<file path="src/rtl/pixel_capture_if.sv">
// Pixel stream bundle: one beat per accepted pixel,
// carrying data, {row,col} index and end-of-frame flag.
interface pixel_capture_if #(
  parameter int DATA_W = 8
);
  logic [DATA_W-1:0] Pix_data;
  logic [1:0]        Pix_index;
  logic              Pix_valid;
  logic              Pix_ready;
  logic              Pix_last;

  modport master (
    output Pix_data,
    output Pix_index,
    output Pix_valid,
    output Pix_last,
    input  Pix_ready
  );

  modport slave (
    input  Pix_data,
    input  Pix_index,
    input  Pix_valid,
    input  Pix_last,
    output Pix_ready
  );
endinterface

</file>
<file path="src/rtl/pixel_capture.sv">
// 2x2 frame capture from row/column ADC strobes,
// with a one-frame output buffer streamed out by valid/ready.
module pixel_capture #(
  parameter int DATA_W = 8
) (
  input  logic              Clk,
  input  logic              Reset,
  input  logic              Erase,
  input  logic              NRE_1,
  input  logic              NRE_2,
  input  logic              ADC,
  input  logic [DATA_W-1:0] Col_1,
  input  logic [DATA_W-1:0] Col_2,
  pixel_capture_if.master   pix,
  output logic [7:0]        Frame_cnt,
  output logic              Overflow,
  output logic              Row_err
);

  typedef enum logic {
    C_WAIT_R1,
    C_WAIT_R2
  } cap_st_t;

  typedef enum logic {
    O_IDLE,
    O_SEND
  } out_st_t;

  cap_st_t cst, cst_n;
  out_st_t ost, ost_n;

  logic              adc_q;
  logic              strobe;
  logic              row1;
  logic              row2;
  logic              cap_r1;
  logic              done;
  logic              err;
  logic [DATA_W-1:0] r1c1;
  logic [DATA_W-1:0] r1c2;
  logic [DATA_W-1:0] obuf [4];
  logic [1:0]        idx;
  logic              accept;
  logic              last_acc;
  logic              buf_free;
  logic              load;

  assign strobe = ADC & ~adc_q;
  assign row1   = ~NRE_1 & NRE_2;
  assign row2   = NRE_1 & ~NRE_2;

  assign accept   = pix.Pix_valid & pix.Pix_ready;
  assign last_acc = accept & (idx == 2'd3);
  assign buf_free = (ost == O_IDLE) | last_acc;
  assign load     = done & buf_free;

  // ADC edge detector; reset high so a held strobe is not an edge
  always_ff @(posedge Clk or negedge Reset) begin
    if (!Reset) adc_q <= 1'b1;
    else        adc_q <= ADC;
  end

  // Capture FSM state register
  always_ff @(posedge Clk or negedge Reset) begin
    if (!Reset) cst <= C_WAIT_R1;
    else        cst <= cst_n;
  end

  // Capture FSM next state; Erase wins over any strobe
  always_comb begin
    cst_n = cst;
    if (Erase)       cst_n = C_WAIT_R1;
    else if (cap_r1) cst_n = C_WAIT_R2;
    else if (done)   cst_n = C_WAIT_R1;
  end

  // Capture FSM outputs: row-1 load, frame done, illegal strobe
  always_comb begin
    cap_r1 = 1'b0;
    done   = 1'b0;
    err    = 1'b0;
    if (strobe && !Erase) begin
      unique case (1'b1)
        row1: begin
          cap_r1 = 1'b1;
          err    = (cst == C_WAIT_R2);
        end
        row2: begin
          done = (cst == C_WAIT_R2);
          err  = (cst == C_WAIT_R1);
        end
        default: err = 1'b1;
      endcase
    end
  end

  // Row-1 holding registers
  always_ff @(posedge Clk or negedge Reset) begin
    if (!Reset) begin
      r1c1 <= '0;
      r1c2 <= '0;
    end else if (cap_r1) begin
      r1c1 <= Col_1;
      r1c2 <= Col_2;
    end
  end

  // Status: error pulse, frame counter, sticky overflow
  always_ff @(posedge Clk or negedge Reset) begin
    if (!Reset) begin
      Row_err   <= 1'b0;
      Frame_cnt <= '0;
      Overflow  <= 1'b0;
    end else begin
      Row_err <= err;
      if (load)              Frame_cnt <= Frame_cnt + 8'd1;
      if (done && !buf_free) Overflow  <= 1'b1;
    end
  end

  // Output FSM state register
  always_ff @(posedge Clk or negedge Reset) begin
    if (!Reset) ost <= O_IDLE;
    else        ost <= ost_n;
  end

  // Output FSM next state; reload on the last beat avoids a bubble
  always_comb begin
    ost_n = ost;
    if (load)          ost_n = O_SEND;
    else if (last_acc) ost_n = O_IDLE;
  end

  // Output FSM outputs: stream view of the buffer
  always_comb begin
    pix.Pix_valid = (ost == O_SEND);
    pix.Pix_index = idx;
    pix.Pix_data  = obuf[idx];
    pix.Pix_last  = (ost == O_SEND) && (idx == 2'd3);
  end

  // Output buffer and beat index
  always_ff @(posedge Clk or negedge Reset) begin
    if (!Reset) begin
      obuf[0] <= '0;
      obuf[1] <= '0;
      obuf[2] <= '0;
      obuf[3] <= '0;
      idx     <= '0;
    end else if (load) begin
      obuf[0] <= r1c1;
      obuf[1] <= r1c2;
      obuf[2] <= Col_1;
      obuf[3] <= Col_2;
      idx     <= '0;
    end else if (accept) begin
      idx <= idx + 2'd1;
    end
  end

endmodule

</file>
<file path="src/flat_wrapper.sv">
// flat-port wrapper written by rule: the top's interface ports become plain ports
module pixel_capture_flat 
#(
  parameter int DATA_W = 8
)
  (Clk, Reset, Erase, NRE_1, NRE_2, ADC, Col_1, Col_2, Frame_cnt, Overflow, Row_err, pix_Pix_data, pix_Pix_index, pix_Pix_valid, pix_Pix_last, pix_Pix_ready);
  pixel_capture_if #(.DATA_W(DATA_W)) pix_i ();
  input  logic Clk;
  input  logic Reset;
  input  logic Erase;
  input  logic NRE_1;
  input  logic NRE_2;
  input  logic ADC;
  input  logic [DATA_W-1:0] Col_1;
  input  logic [DATA_W-1:0] Col_2;
  output logic [7:0] Frame_cnt;
  output logic Overflow;
  output logic Row_err;
  output wire logic [$bits(pix_i.Pix_data)-1:0] pix_Pix_data;
  output wire logic [$bits(pix_i.Pix_index)-1:0] pix_Pix_index;
  output wire logic [$bits(pix_i.Pix_valid)-1:0] pix_Pix_valid;
  output wire logic [$bits(pix_i.Pix_last)-1:0] pix_Pix_last;
  input wire logic [$bits(pix_i.Pix_ready)-1:0] pix_Pix_ready;
  assign pix_Pix_data = pix_i.Pix_data;
  assign pix_Pix_index = pix_i.Pix_index;
  assign pix_Pix_valid = pix_i.Pix_valid;
  assign pix_Pix_last = pix_i.Pix_last;
  assign pix_i.Pix_ready = pix_Pix_ready;
  pixel_capture #(.DATA_W(DATA_W)) u_core (.Clk(Clk), .Reset(Reset), .Erase(Erase), .NRE_1(NRE_1), .NRE_2(NRE_2), .ADC(ADC), .Col_1(Col_1), .Col_2(Col_2), .pix(pix_i), .Frame_cnt(Frame_cnt), .Overflow(Overflow), .Row_err(Row_err));
endmodule
</file>
<file path="config.mk">
export PLATFORM = ihp-sg13g2
export DESIGN_NAME = pixel_capture_flat
export DESIGN_NICKNAME = d
export VERILOG_FILES = /design/src/rtl/pixel_capture_if.sv /design/src/rtl/pixel_capture.sv /design/src/flat_wrapper.sv
export SDC_FILE = /design/constraint.sdc
export NUM_CORES = 1
export LEC_CHECK = 0
export BUFFER_PORTS_ARGS = -buffer_cell sg13g2_buf_2
export CORE_MARGIN = 30
export CORE_UTILIZATION = 60
export DETAILED_ROUTE_END_ITERATION = 6
export PLACE_DENSITY = 0.95
export SYNTH_ARGS = -nofsm -noshare
export SYNTH_HDL_FRONTEND = slang
export SYNTH_SLANG_ARGS = --single-unit
</file>
<file path="constraint.sdc">
create_clock -name Clk -period 2.4 [get_ports Clk]
set_input_delay 0.24 -clock Clk [delete_from_list [all_inputs] [get_ports Clk]]
set_output_delay 0.24 -clock Clk [all_outputs]
set_load 0.02 [all_outputs]
</file>
==> key figures, run 1 <==
Yosys
  – Synth Instances: 173
  – Seq cells post-synth: 63
  – Post-synthesis area per instance: 28.2 um^2
  – Number of synthesis warnings: 1
  – Top area cells in the synthesized netlist: sg13g2_dfrbpq_1, sg13g2_mux2_1, sg13g2_mux4_1
  – Number of library cell types mapped by synthesis: 25
  – Cell area after synthesis: 0.00488 mm^2
  – Net count after synthesis: 196
  – Share of synthesized area occupied by flip-flops and latches: 63.3%
  – Library cell with the largest summed area after synthesis: sg13g2_dfrbpq_1
  – Fraction of synthesized cell area taken by the top area cell type: 63.3%

Global routing
  – Fraction of Metal2 tracks used by global routing: 12.5%
  – Number of global-route vias before repair: 1810
  – Total overflow reported by the global router: 0
  – Pin count of the biggest net entering global routing: 17
  – Metal3 usage in global routing: 9.27%
  – Overall routing resource usage: 5.37%
  – Grt Metal4 use: 0%
  – Initial antenna violation count: 0
  – Busiest metal layer after global routing: Metal2
  – Global-route wire length before repair: 12.6 mm

Timing
  – Rel. slew slack: 89.0%
  – F_max: 618 MHz
  – Slew of the pin with the lowest slew margin: 0.276 ns
  – Final period util: 67.4%
  – Max-fanout violation count: 1
  – Setup violations, final: 0
  – Final critical-path required period: 1.62 ns
  – Setup repair after global routing missed its margin: no
  – Worst clock skew on the final layout: 0.00250 ns
  – Final hold violation count: 0
  – Sum of negative setup slack: 0 ns
  – Number of pins exceeding their max-slew limit in the final report: 0

Cells and area
  – Cell Count, Final, Fillers Out: 247
  – Synth-to-layout area growth: 16.7%
  – Layout filler cell count: 314
  – Final net count: 271
  – Area used by sequential logic in the layout: 0.00309 mm^2
  – Share of cells above drive strength 1: 27.9%
  – Antenna diode count: 0
  – Most common cell after layout, fill and taps aside: sg13g2_dfrbpq_1
  – Commonest cells after routing, fill and taps aside: sg13g2_dfrbpq_1, sg13g2_mux2_1, sg13g2_buf_2
  – Multi-input combinational cell area: 0.00165 mm^2

Setup path
  – Reg2Reg Setup Slack: 0.78 ns
  – Beginning of the worst register-to-register path: u_core.pix.Pix_index[0]
  – Worst Reg-to-Reg Cells: 6
  – CP Launch Type: flop
  – CP startpoint: u_core.pix.Pix_index[0]
  – Last element of the critical path: u_core.obuf[10]
  – Setup Crit Path Kind: reg -> reg
  – Arrival time of the worst setup path: 1.83 ns
  – Endpoint type of the worst setup path: flop
  – Required time of the critical path: 2.61 ns
  – R2R Path End: u_core.obuf[10]
  – Largest driver fanout on the critical path: 8

Worst hold path
  – HP Class: in -> reg
  – Start point of the worst min-delay path: ADC

Drt
  – Number of antenna-violating nets in the routed design: 0
  – Total length of routed wires: 8.33 mm
  – Routed via count: 1605
  – Average detailed-routed wire length per instance: 33.7 um
  – Number of DRC violations after detailed routing: 0
  – Routed vias/inst: 6.50
  – Router iterations before antenna repair: 4
  – Initial drt markers: 101

Die
  – IO Pins: 45
  – Core region area: 0.00780 mm^2
  – Height of the die: 150 um
  – Starting density of the core: 62.5%
  – Num rows: 23
  – Die area: 0.0226 mm^2
  – Horizontal die dimension: 150 um
  – Tap cell count: 0

Pwr
  – Sw Ratio: 16.5%
  – Worst IR Drop VDD: 2.42 mV
  – Logic gate share of total power: 11.8%
  – Leakage power total: 174 nW
  – Share of power burned in registers: 59.4%
  – Internal power of the cells: 0.00226 W
  – Net switching power of the design: 0.000447 W
  – Power per unit of standard cell area: 476 mW/mm^2
  – Clock network power share: 28.8%

Run
  – Reported max-cap violation count: 0

Clocking
  – Deepest level of the CTS H-tree: 4
  – Master cell of the clock root buffer: sg13g2_buf_4
  – Clock-pin slew on the worst setup and hold paths: 0.03 ns
  – Number of buffers inserted during clock tree synthesis: 17
  – Hold_buf cts: 0
  – Resize count post-CTS: 0
  – Clock tree from TritonCTS: built
  – Post-CTS setup buffers: 0
  – Sinks on the clock net: 63
  – Worst skew pair latency: 0.33 ns
  – Max Buffers Root-to-Sink: 2

Placement
  – Global placer's final weighted congestion: 0.530
  – Post-detail-place hpwl: 6.32 mm
  – # placed instances: 229
  – # port buffers: 44

Outcome
  – Violated checks: fanout limit
  – Outcome: finished, violations left
-- final cells by class --
class,instances,area share (%)
clock inverter,1,0.0956
timing repair buffer,63,9.43
clock buffer,17,6.88
inverter,5,0.478
sequential,63,54.2
multi-input combinational,98,28.9
-- registers in the layout, indices dropped and copies added (netlist names) --
register              cells
u_core.adc_q              1
u_core.r1c1               8
u_core.obuf              32
u_core.pix.Pix_valid      1
u_core.pix.Pix_index      2
u_core.Overflow           1
u_core.Row_err            1
u_core.r1c2               8
u_core.cst                1
u_core.Frame_cnt          8
-- how the worst min path moves through the flow --
stage	to	slack [ns]	cells after the start
after floorplan	u_core.adc_q	0.29	1
after global placement	u_core.Frame_cnt[7]	0.27	1
after detailed placement	u_core.Frame_cnt[7]	0.28	1
after CTS	u_core.adc_q	0.02	2
after global routing	u_core.adc_q	0.00007	2
final	u_core.adc_q	0.02	2
-- metrics by stage --
stage / power [W] / hold WS [ns] / utilization, % / area (um^2) / worst slack [ns]
after global placement: 0.00193 / 0.271 / 67.9 / 5300 / 0.920
after floorplan: 0.00185 / 0.291 / - / 4880 / 1.21
after global routing: 0.00279 / 0.0000664 / 73.0 / 5690 / 0.679
after detailed placement: 0.00194 / 0.281 / 67.9 / 5300 / 0.839
after CTS: 0.00272 / 0.0159 / 73.0 / 5690 / 0.773
final: 0.00271 / 0.0219 / 73.0 / 5690 / 0.783
-- per-layer routing --
metal   share of wire (%)  wire length [um]  vias up
Metal2                 52              4330      756
Metal4               0.32                27        0
Metal1                  -                 -      834
Metal5                  0                 0        -
Metal3                 48              3970       15
-- logic make-up (layout without fill, tap and decap cells) --
kind of cell	Yosys count	count (layout)	share of synthesized area, %
and+or+nand+nor	26	26	5.28
buffers and inverters	12	86	3.01
xor gates and xnor gates	8	8	2.38
DFF	63	63	63.3
muxes	57	57	24.6
AOI/OAI and AO/OA	7	7	1.45
-- critical path, stage by stage, from the launching register on --
cell             delay, ns
sg13g2_dfrbpq_1       0.32
sg13g2_nand2_1        0.15
sg13g2_o21ai_1        0.23
sg13g2_nand2_2        0.18
sg13g2_buf_1          0.21
sg13g2_buf_1          0.23
sg13g2_mux2_1         0.18
-- Yosys cell counts, drive strengths merged --
master / n
dfrbpq: 63
mux2: 49
mux4: 8
xnor2: 8
buf: 7
inv: 5
nand3: 5
o21ai: 5
nand2: 4
nand4: 3
nor2: 3
a21o: 2
and2: 2
nand3b: 2
nor3: 2
and3: 1
and4: 1
nand2b: 1
nor2b: 1
or2: 1
-- power by group through the flow --
stage / Clock [W] / Sequential (W) / Combinational [W]
2_1_floorplan: 0 / 0.00160 / 0.000248
3_3_place_gp: 0 / 0.00162 / 0.000314
3_5_place_dp: 0 / 0.00162 / 0.000320
4_1_cts: 0.000793 / 0.00161 / 0.000322
5_1_grt: 0.000840 / 0.00162 / 0.000335
6_report: 0.000782 / 0.00161 / 0.000320
(Power assumes the default switching activity.)
==> run 2: changes to the inputs <==
Settings changed: CORE_UTILIZATION 60 to 56, PLACE_DENSITY 0.95 to 0.93.
Clock period 2.4 ns to 1.5 ns, I/O delays scaled along.
==> run 2 against run 1 <==
Largest cell class unchanged. The run still ends with fanout limit unresolved. Global-route usage shrank 0.26 points. First-iteration DRC count grew 22%. Non-clock buffer count grew 15.
==> key figures, run 2 (same netlist as run 1, synthesis figures left out) <==
Timing
  – Final critical-path required period: 1.34 ns
  – Setup repair after global routing missed its margin: no
  – Setup violations, final: 0 (unchanged)
  – Final period util: 89.4%
  – Slew of the pin with the lowest slew margin: 0.267 ns (-0.00892 ns)
  – Rel. slew slack: 89.4% (+0.36 points)
  – F_max: 746 MHz
  – Final hold violation count: 0 (unchanged)
  – Sum of negative setup slack: 0 ns (unchanged)
  – Max-fanout violation count: 1 (unchanged)
  – Worst setup margin: 0.159 ns (-0.624 ns)
  – Worst clock skew on the final layout: 0.00328 ns (+0.000785 ns)
  – Number of pins exceeding their max-slew limit in the final report: 0 (unchanged)

Drt
  – Total length of routed wires: 8.56 mm (+2.8%)
  – Average detailed-routed wire length per instance: 32.7 um (-3.1%)
  – Wire length the detailed router placed on Metal2: 5.10 mm (+18%)
  – Routed length on Metal3: 3.20 mm (-19%)
  – Routed length on Metal4: 247 um (+810%)
  – Routed via count: 1647 (+2.6%)
  – Initial drt markers: 123 (+22%)
  – Number of DRC violations after detailed routing: 0 (unchanged)
  – Routed vias/inst: 6.29 (-3.3%)
  – Router iterations before antenna repair: 4 (unchanged)
  – Number of antenna-violating nets in the routed design: 0 (unchanged)

Cells and area
  – Layout filler cell count: 340 (+8.3%)
  – Multi-input combinational cell area: 0.00165 mm^2 (unchanged)
  – Flip-flop count of the largest register, all copies and words added: 32 (unchanged)
  – Share of cells above drive strength 1: 27.5% (-0.45 points)
  – Most common cell after layout, fill and taps aside: sg13g2_dfrbpq_1
  – Final net count: 286 (+5.5%)
  – Antenna diode count: 0 (unchanged)
  – Commonest cells after routing, fill and taps aside: sg13g2_dfrbpq_1, sg13g2_buf_2, sg13g2_mux2_1
  – Area used by sequential logic in the layout: 0.00309 mm^2 (unchanged)
  – Register with the highest flop count: u_core.obuf
  – Synth-to-layout area growth: 20.8%

Outcome
  – Outcome: finished, violations left
  – Violated checks: fanout limit

Setup path
  – CP startpoint: u_core.pix.Pix_index[0]
  – Largest delay contributor family on the critical path: buffers and inverters
  – Arrival time of the worst setup path: 1.19 ns (-0.64 ns)
  – Beginning of the worst register-to-register path: u_core.pix.Pix_index[1]
  – CP Launch Type: flop
  – R2R Path End: u_core.Frame_cnt[3]
  – Worst Reg-to-Reg Cells: 6 (unchanged)
  – CP bufs+invs: 3 (+1)
  – Critical path, cell by cell: buf_1 -> inv_1 -> nor3_1 -> buf_2
  – Cell type of the slowest stage on the worst timing path: sg13g2_buf_1
  – Required time of the critical path: 1.35 ns (-1.26 ns)
  – Endpoint type of the worst setup path: output pin
  – Setup Crit Path Kind: reg -> out
  – Stage delay of the slowest cell on the critical path: 0.25 ns (-0.07 ns)
  – Logic depth of the worst path, buffers included: 4 (-2)
  – Reg2Reg Setup Slack: 0.19 ns (-0.59 ns)
  – Largest driver fanout on the critical path: 6 (-2)
  – Last element of the critical path: pix_Pix_last

Run
  – Reported max-cap violation count: 0 (unchanged)

Die
  – Tap cell count: 0 (unchanged)
  – Die area: 0.0235 mm^2 (+4.3%)
  – IO Pins: 45 (unchanged)
  – Horizontal die dimension: 153 um (+2.1%)
  – Height of the die: 153 um (+2.1%)
  – Core region area: 0.00840 mm^2 (+7.7%)
  – Starting density of the core: 58.1% (-4.5 points)
  – Num rows: 24 (+4.3%)

Clocking
  – Hold_buf cts: 1 (+1)
  – Clock-pin slew on the worst setup and hold paths: 0.03 ns (about the same)
  – Worst skew pair latency: 0.33 ns (about the same)
  – Clock tree from TritonCTS: built
  – Number of buffers inserted during clock tree synthesis: 17 (unchanged)
  – Master cell of the clock root buffer: sg13g2_buf_4
  – Deepest level of the CTS H-tree: 4 (unchanged)
  – Post-CTS setup buffers: 0 (unchanged)
  – Resize count post-CTS: 0 (unchanged)
  – Max Buffers Root-to-Sink: 2 (unchanged)
  – Sinks on the clock net: 63 (unchanged)

Pwr
  – Leakage power total: 206 nW (+18%)
  – Power per unit of standard cell area: 738 mW/mm^2 (+55%)
  – Worst IR Drop VDD: 7.07 mV (+190%)

Global routing
  – Number of global-route vias before repair: 1734 (-4.2%)
  – Pin count of the biggest net entering global routing: 17 (unchanged)
  – Initial antenna violation count: 0 (unchanged)
  – Global-route wire length before repair: 12.7 mm (+0.91%)
  – Overall routing resource usage: 5.11% (-0.26 points)
  – Total overflow reported by the global router: 0 (unchanged)

Worst hold path
  – HP Class: in -> reg
  – Start point of the worst min-delay path: pix_Pix_ready

Placement
  – Post-detail-place hpwl: 6.43 mm (+1.7%)
  – # port buffers: 44 (unchanged)
  – Setup WS pre-CTS: 0.282 ns (-0.556 ns)
  – Global placer's final weighted congestion: 0.482 (-9.1%)
-- run 2: per-stage QoR --
stage / instance area [um^2] / util [%] / total power (W) / instances / hold slack, ns
2_1_floorplan: 4880 / - / 0.00296 / 173 / 0.201
3_3_place_gp: 5350 / 63.7 / 0.00310 / 235 / 0.269
3_5_place_dp: 5350 / 63.7 / 0.00312 / 235 / 0.270
4_1_cts: 5760 / 68.6 / 0.00437 / 254 / 0.000134
5_1_grt: 5890 / 70.1 / 0.00448 / 262 / 0.000637
6_report: 5890 / 70.1 / 0.00435 / 262 / 0.00735
-- run 2: worst min-delay path: cells and delay by family --
kind	cells	cell delay, ns
compound gates	1	0.04
buf+inv	1	0.07
simple gates	1	0.04
-- run 2: how the worst min path moves through the flow --
stage / to / slack, ns / cells past startpoint
finish: u_core.pix.Pix_index[0] / 0.007 / 3
global route: u_core.r1c1[0] / 0.0006 / 2
CTS: u_core.pix.Pix_index[0] / 0.0001 / 3
detailed placement: u_core.adc_q / 0.27 / 2
global placement: u_core.Frame_cnt[7] / 0.27 / 1
floorplan: u_core.adc_q / 0.20 / 1
-- run 2: report_power, final --
group	switching, W	internal (W)
Sequential	0.0000718	0.00249
Combinational	0.000196	0.000350
Clock	0.000444	0.000804
Total	0.000712	0.00364
-- run 2: area by class of cell --
class                      count  share of cell area, %
clock inverter                 1                 0.0923
clock buffer                  17                   6.65
inverter                       5                  0.462
sequential                    63                   52.4
multi-input combinational     98                   27.9
timing repair buffer          78                   12.5
-- run 2: layer usage --
layer | global-route usage, % | up-vias | share of wire (%)
Metal5 | 0 | - | 0.11
Metal1 | - | 862 | -
Metal2 | 14.6 | 735 | 60
Metal3 | 6.77 | 47 | 37
Metal4 | 0 | 3 | 2.9
==> run 3: changes to the inputs <==
--- a/config.mk
+++ b/config.mk
@@ -12,2 +12,3 @@
 export PLACE_DENSITY = 0.93
+export SETUP_SLACK_MARGIN = 0.02
 export SYNTH_ARGS = -nofsm -noshare
--- a/constraint.sdc
+++ b/constraint.sdc
@@ -3,2 +3,2 @@
 set_output_delay 0.15 -clock Clk [all_outputs]
-set_load 0.02 [all_outputs]
+set_load 0.01 [all_outputs]
==> run 3 against run 2 <==
The run still ends with fanout limit unresolved. First-iteration DRC count fell by 0.81%. Critical path depth fell by 1. Routed wire length down 6.6%. Non-clock buffer count shrank 4. Combinational power fell by 5.7%. Largest cell class unchanged. Largest power group unchanged.
==> key figures, run 3 (same netlist as run 1, synthesis figures left out) <==
Drt
  – Router iterations before antenna repair: 4 (unchanged)
  – Routed via count: 1607 (-2.4%)
  – Routed length on Metal4: 259 um (+4.9%)
  – Number of antenna-violating nets in the routed design: 0 (unchanged)
  – Routed vias/inst: 6.23 (-0.92%)
  – Routed length on Metal3: 3.03 mm (-5.3%)
  – Wire length the detailed router placed on Metal2: 4.70 mm (-7.8%)
  – Number of DRC violations after detailed routing: 0 (unchanged)
  – Total length of routed wires: 7.99 mm (-6.6%)
  – Average detailed-routed wire length per instance: 31.0 um (-5.1%)
  – Initial drt markers: 122 (-0.81%)

Setup path
  – R2R Path End: u_core.Frame_cnt[3]
  – Last element of the critical path: pix_Pix_data[1]
  – Beginning of the worst register-to-register path: u_core.pix.Pix_index[1]
  – Reg2Reg Setup Slack: 0.20 ns (about the same)
  – Largest driver fanout on the critical path: 6 (unchanged)
  – CP Launch Type: flop
  – Worst Reg-to-Reg Cells: 6 (unchanged)
  – Setup Crit Path Kind: reg -> out
  – Arrival time of the worst setup path: 1.17 ns (-0.02 ns)
  – Endpoint type of the worst setup path: output pin
  – CP startpoint: u_core.pix.Pix_index[0]
  – Required time of the critical path: 1.35 ns (about the same)

Placement
  – Setup WS pre-CTS: 0.258 ns (-0.0244 ns)
  – # port buffers: 44 (unchanged)
  – Post-detail-place hpwl: 6.38 mm (-0.71%)
  – Placed cell area: 0.00536 mm^2 (+0.10%)
  – Global placer's final weighted congestion: 0.488 (+1.2%)
  – # placed instances: 236 (+0.43%)

Timing
  – F_max: 758 MHz (+1.6%)
  – Slew of the pin with the lowest slew margin: 0.268 ns (+0.00132 ns)
  – Final period util: 88.0% (-1.4 points)
  – Worst clock skew on the final layout: 0.00448 ns (+0.00120 ns)
  – Sum of negative setup slack: 0 ns (unchanged)
  – Setup repair after global routing missed its margin: no
  – Worst setup margin: 0.180 ns (+0.0215 ns)
  – Setup violations, final: 0 (unchanged)
  – Final hold violation count: 0 (unchanged)
  – Max-fanout violation count: 1 (unchanged)
  – Rel. slew slack: 89.3% (about the same)
  – Final critical-path required period: 1.32 ns (-0.0215 ns)
  – Number of pins exceeding their max-slew limit in the final report: 0 (unchanged)

Cells and area
  – Most common cell after layout, fill and taps aside: sg13g2_dfrbpq_1
  – Share of cells above drive strength 1: 27.5% (+0.038 points)
  – Post-layout instance area: 0.00582 mm^2 (-1.3%)
  – Antenna diode count: 0 (unchanged)
  – Flip-flop count of the largest register, all copies and words added: 32 (unchanged)
  – Synth-to-layout area growth: 19.3%
  – Final design utilization: 69.2% (-0.91 points)
  – Register with the highest flop count: u_core.obuf
  – Final net count: 282 (-1.4%)
  – Commonest cells after routing, fill and taps aside: sg13g2_dfrbpq_1, sg13g2_mux2_1, sg13g2_buf_2
  – Cell Count, Final, Fillers Out: 258 (-1.5%)

Clocking
  – Deepest level of the CTS H-tree: 4 (unchanged)
  – Max Buffers Root-to-Sink: 2 (unchanged)
  – Master cell of the clock root buffer: sg13g2_buf_4
  – Sinks on the clock net: 63 (unchanged)
  – Hold_buf cts: 1 (unchanged)
  – Resize count post-CTS: 0 (unchanged)
  – Clock-pin slew on the worst setup and hold paths: 0.03 ns (about the same)
  – Post-CTS setup buffers: 0 (unchanged)
  – Clock tree from TritonCTS: built
  – Number of buffers inserted during clock tree synthesis: 17 (unchanged)
  – Worst skew pair latency: 0.32 ns (about the same)

Die
  – Num rows: 24 (unchanged)
  – Core region area: 0.00840 mm^2 (unchanged)
  – IO Pins: 45 (unchanged)
  – Height of the die: 153 um (unchanged)
  – Die area: 0.0235 mm^2 (unchanged)
  – Horizontal die dimension: 153 um (unchanged)
  – Starting density of the core: 58.1% (unchanged)
  – Tap cell count: 0 (unchanged)

Global routing
  – Overall routing resource usage: 4.82% (-0.30 points)
  – Global-route wire length before repair: 12.2 mm (-4.2%)
  – Initial antenna violation count: 0 (unchanged)
  – Pin count of the biggest net entering global routing: 17 (unchanged)
  – Total overflow reported by the global router: 0 (unchanged)
  – Number of global-route vias before repair: 1751 (+0.98%)

Outcome
  – Violated checks: fanout limit
  – Outcome: finished, violations left

Pwr
  – Worst IR Drop VDD: 6.00 mV (-15%)
  – Power per unit of standard cell area: 742 mW/mm^2 (+0.47%)
  – Leakage power total: 211 nW (+2.5%)

Run
  – Reported max-cap violation count: 0 (unchanged)

Worst hold path
  – Number of cells on the worst hold path: 2 (-1)
  – HP Class: in -> reg
run 3: cell types whose count changed in the layout (fill, tap and decap cells not counted):
cell                  previous run  this run
sg13g2_buf_1                    22        24
sg13g2_buf_2                    46        45
sg13g2_dlygate4sd3_1             9         4
run 3: per-layer routing:
| metal | up-vias | share of wire, % | track usage [%] |
|---|---|---|---|
| Metal1 | 854 | - | - |
| Metal2 | 715 | 59 | 13.4 |
| Metal3 | 38 | 38 | 6.65 |
| Metal4 | 0 | 3.2 | 0 |
| Metal5 | - | 0 | 0 |
run 3: metrics by stage:
stage | hold WS [ns] | total power [W]
floorplan | 0.201 | 0.00295
global placement | 0.269 | 0.00308
detailed placement | 0.272 | 0.00310
CTS | 0.00598 | 0.00434
global route | 0.000122 | 0.00444
finish | 0.0237 | 0.00432
run 3: cell type report:
type                    count  area [um^2]
flip-flops and latches     63         3090
fillers                   334         2590
multi-input cells          98         1650
repair buffers             74          662
clock buffers              17          392
inverters                   5         27.2
clock inverters             1         5.44
run 3: worst min path at each step:
stage | start | to | slack (ns)
floorplan | ADC | u_core.adc_q | 0.20
global placement | u_core.Frame_cnt[7] | u_core.Frame_cnt[7] | 0.27
detailed placement | ADC | u_core.adc_q | 0.27
CTS | pix_Pix_ready | u_core.pix.Pix_index[0] | 0.006
global route | Col_1[0] | u_core.r1c1[0] | 0.0001
finish | Col_2[0] | u_core.r1c2[0] | 0.02
run 3: power by group:
part           switching, W  internal, W
clock              0.000441     0.000802
sequential        0.0000719      0.00249
combinational      0.000172     0.000343
total              0.000685      0.00363
run 3: critical path, cell delays in order, from the launching register on:
cell,delay [ns]
sg13g2_dfrbpq_1,0.20
sg13g2_buf_1,0.25
sg13g2_mux4_1,0.30
sg13g2_buf_2,0.09
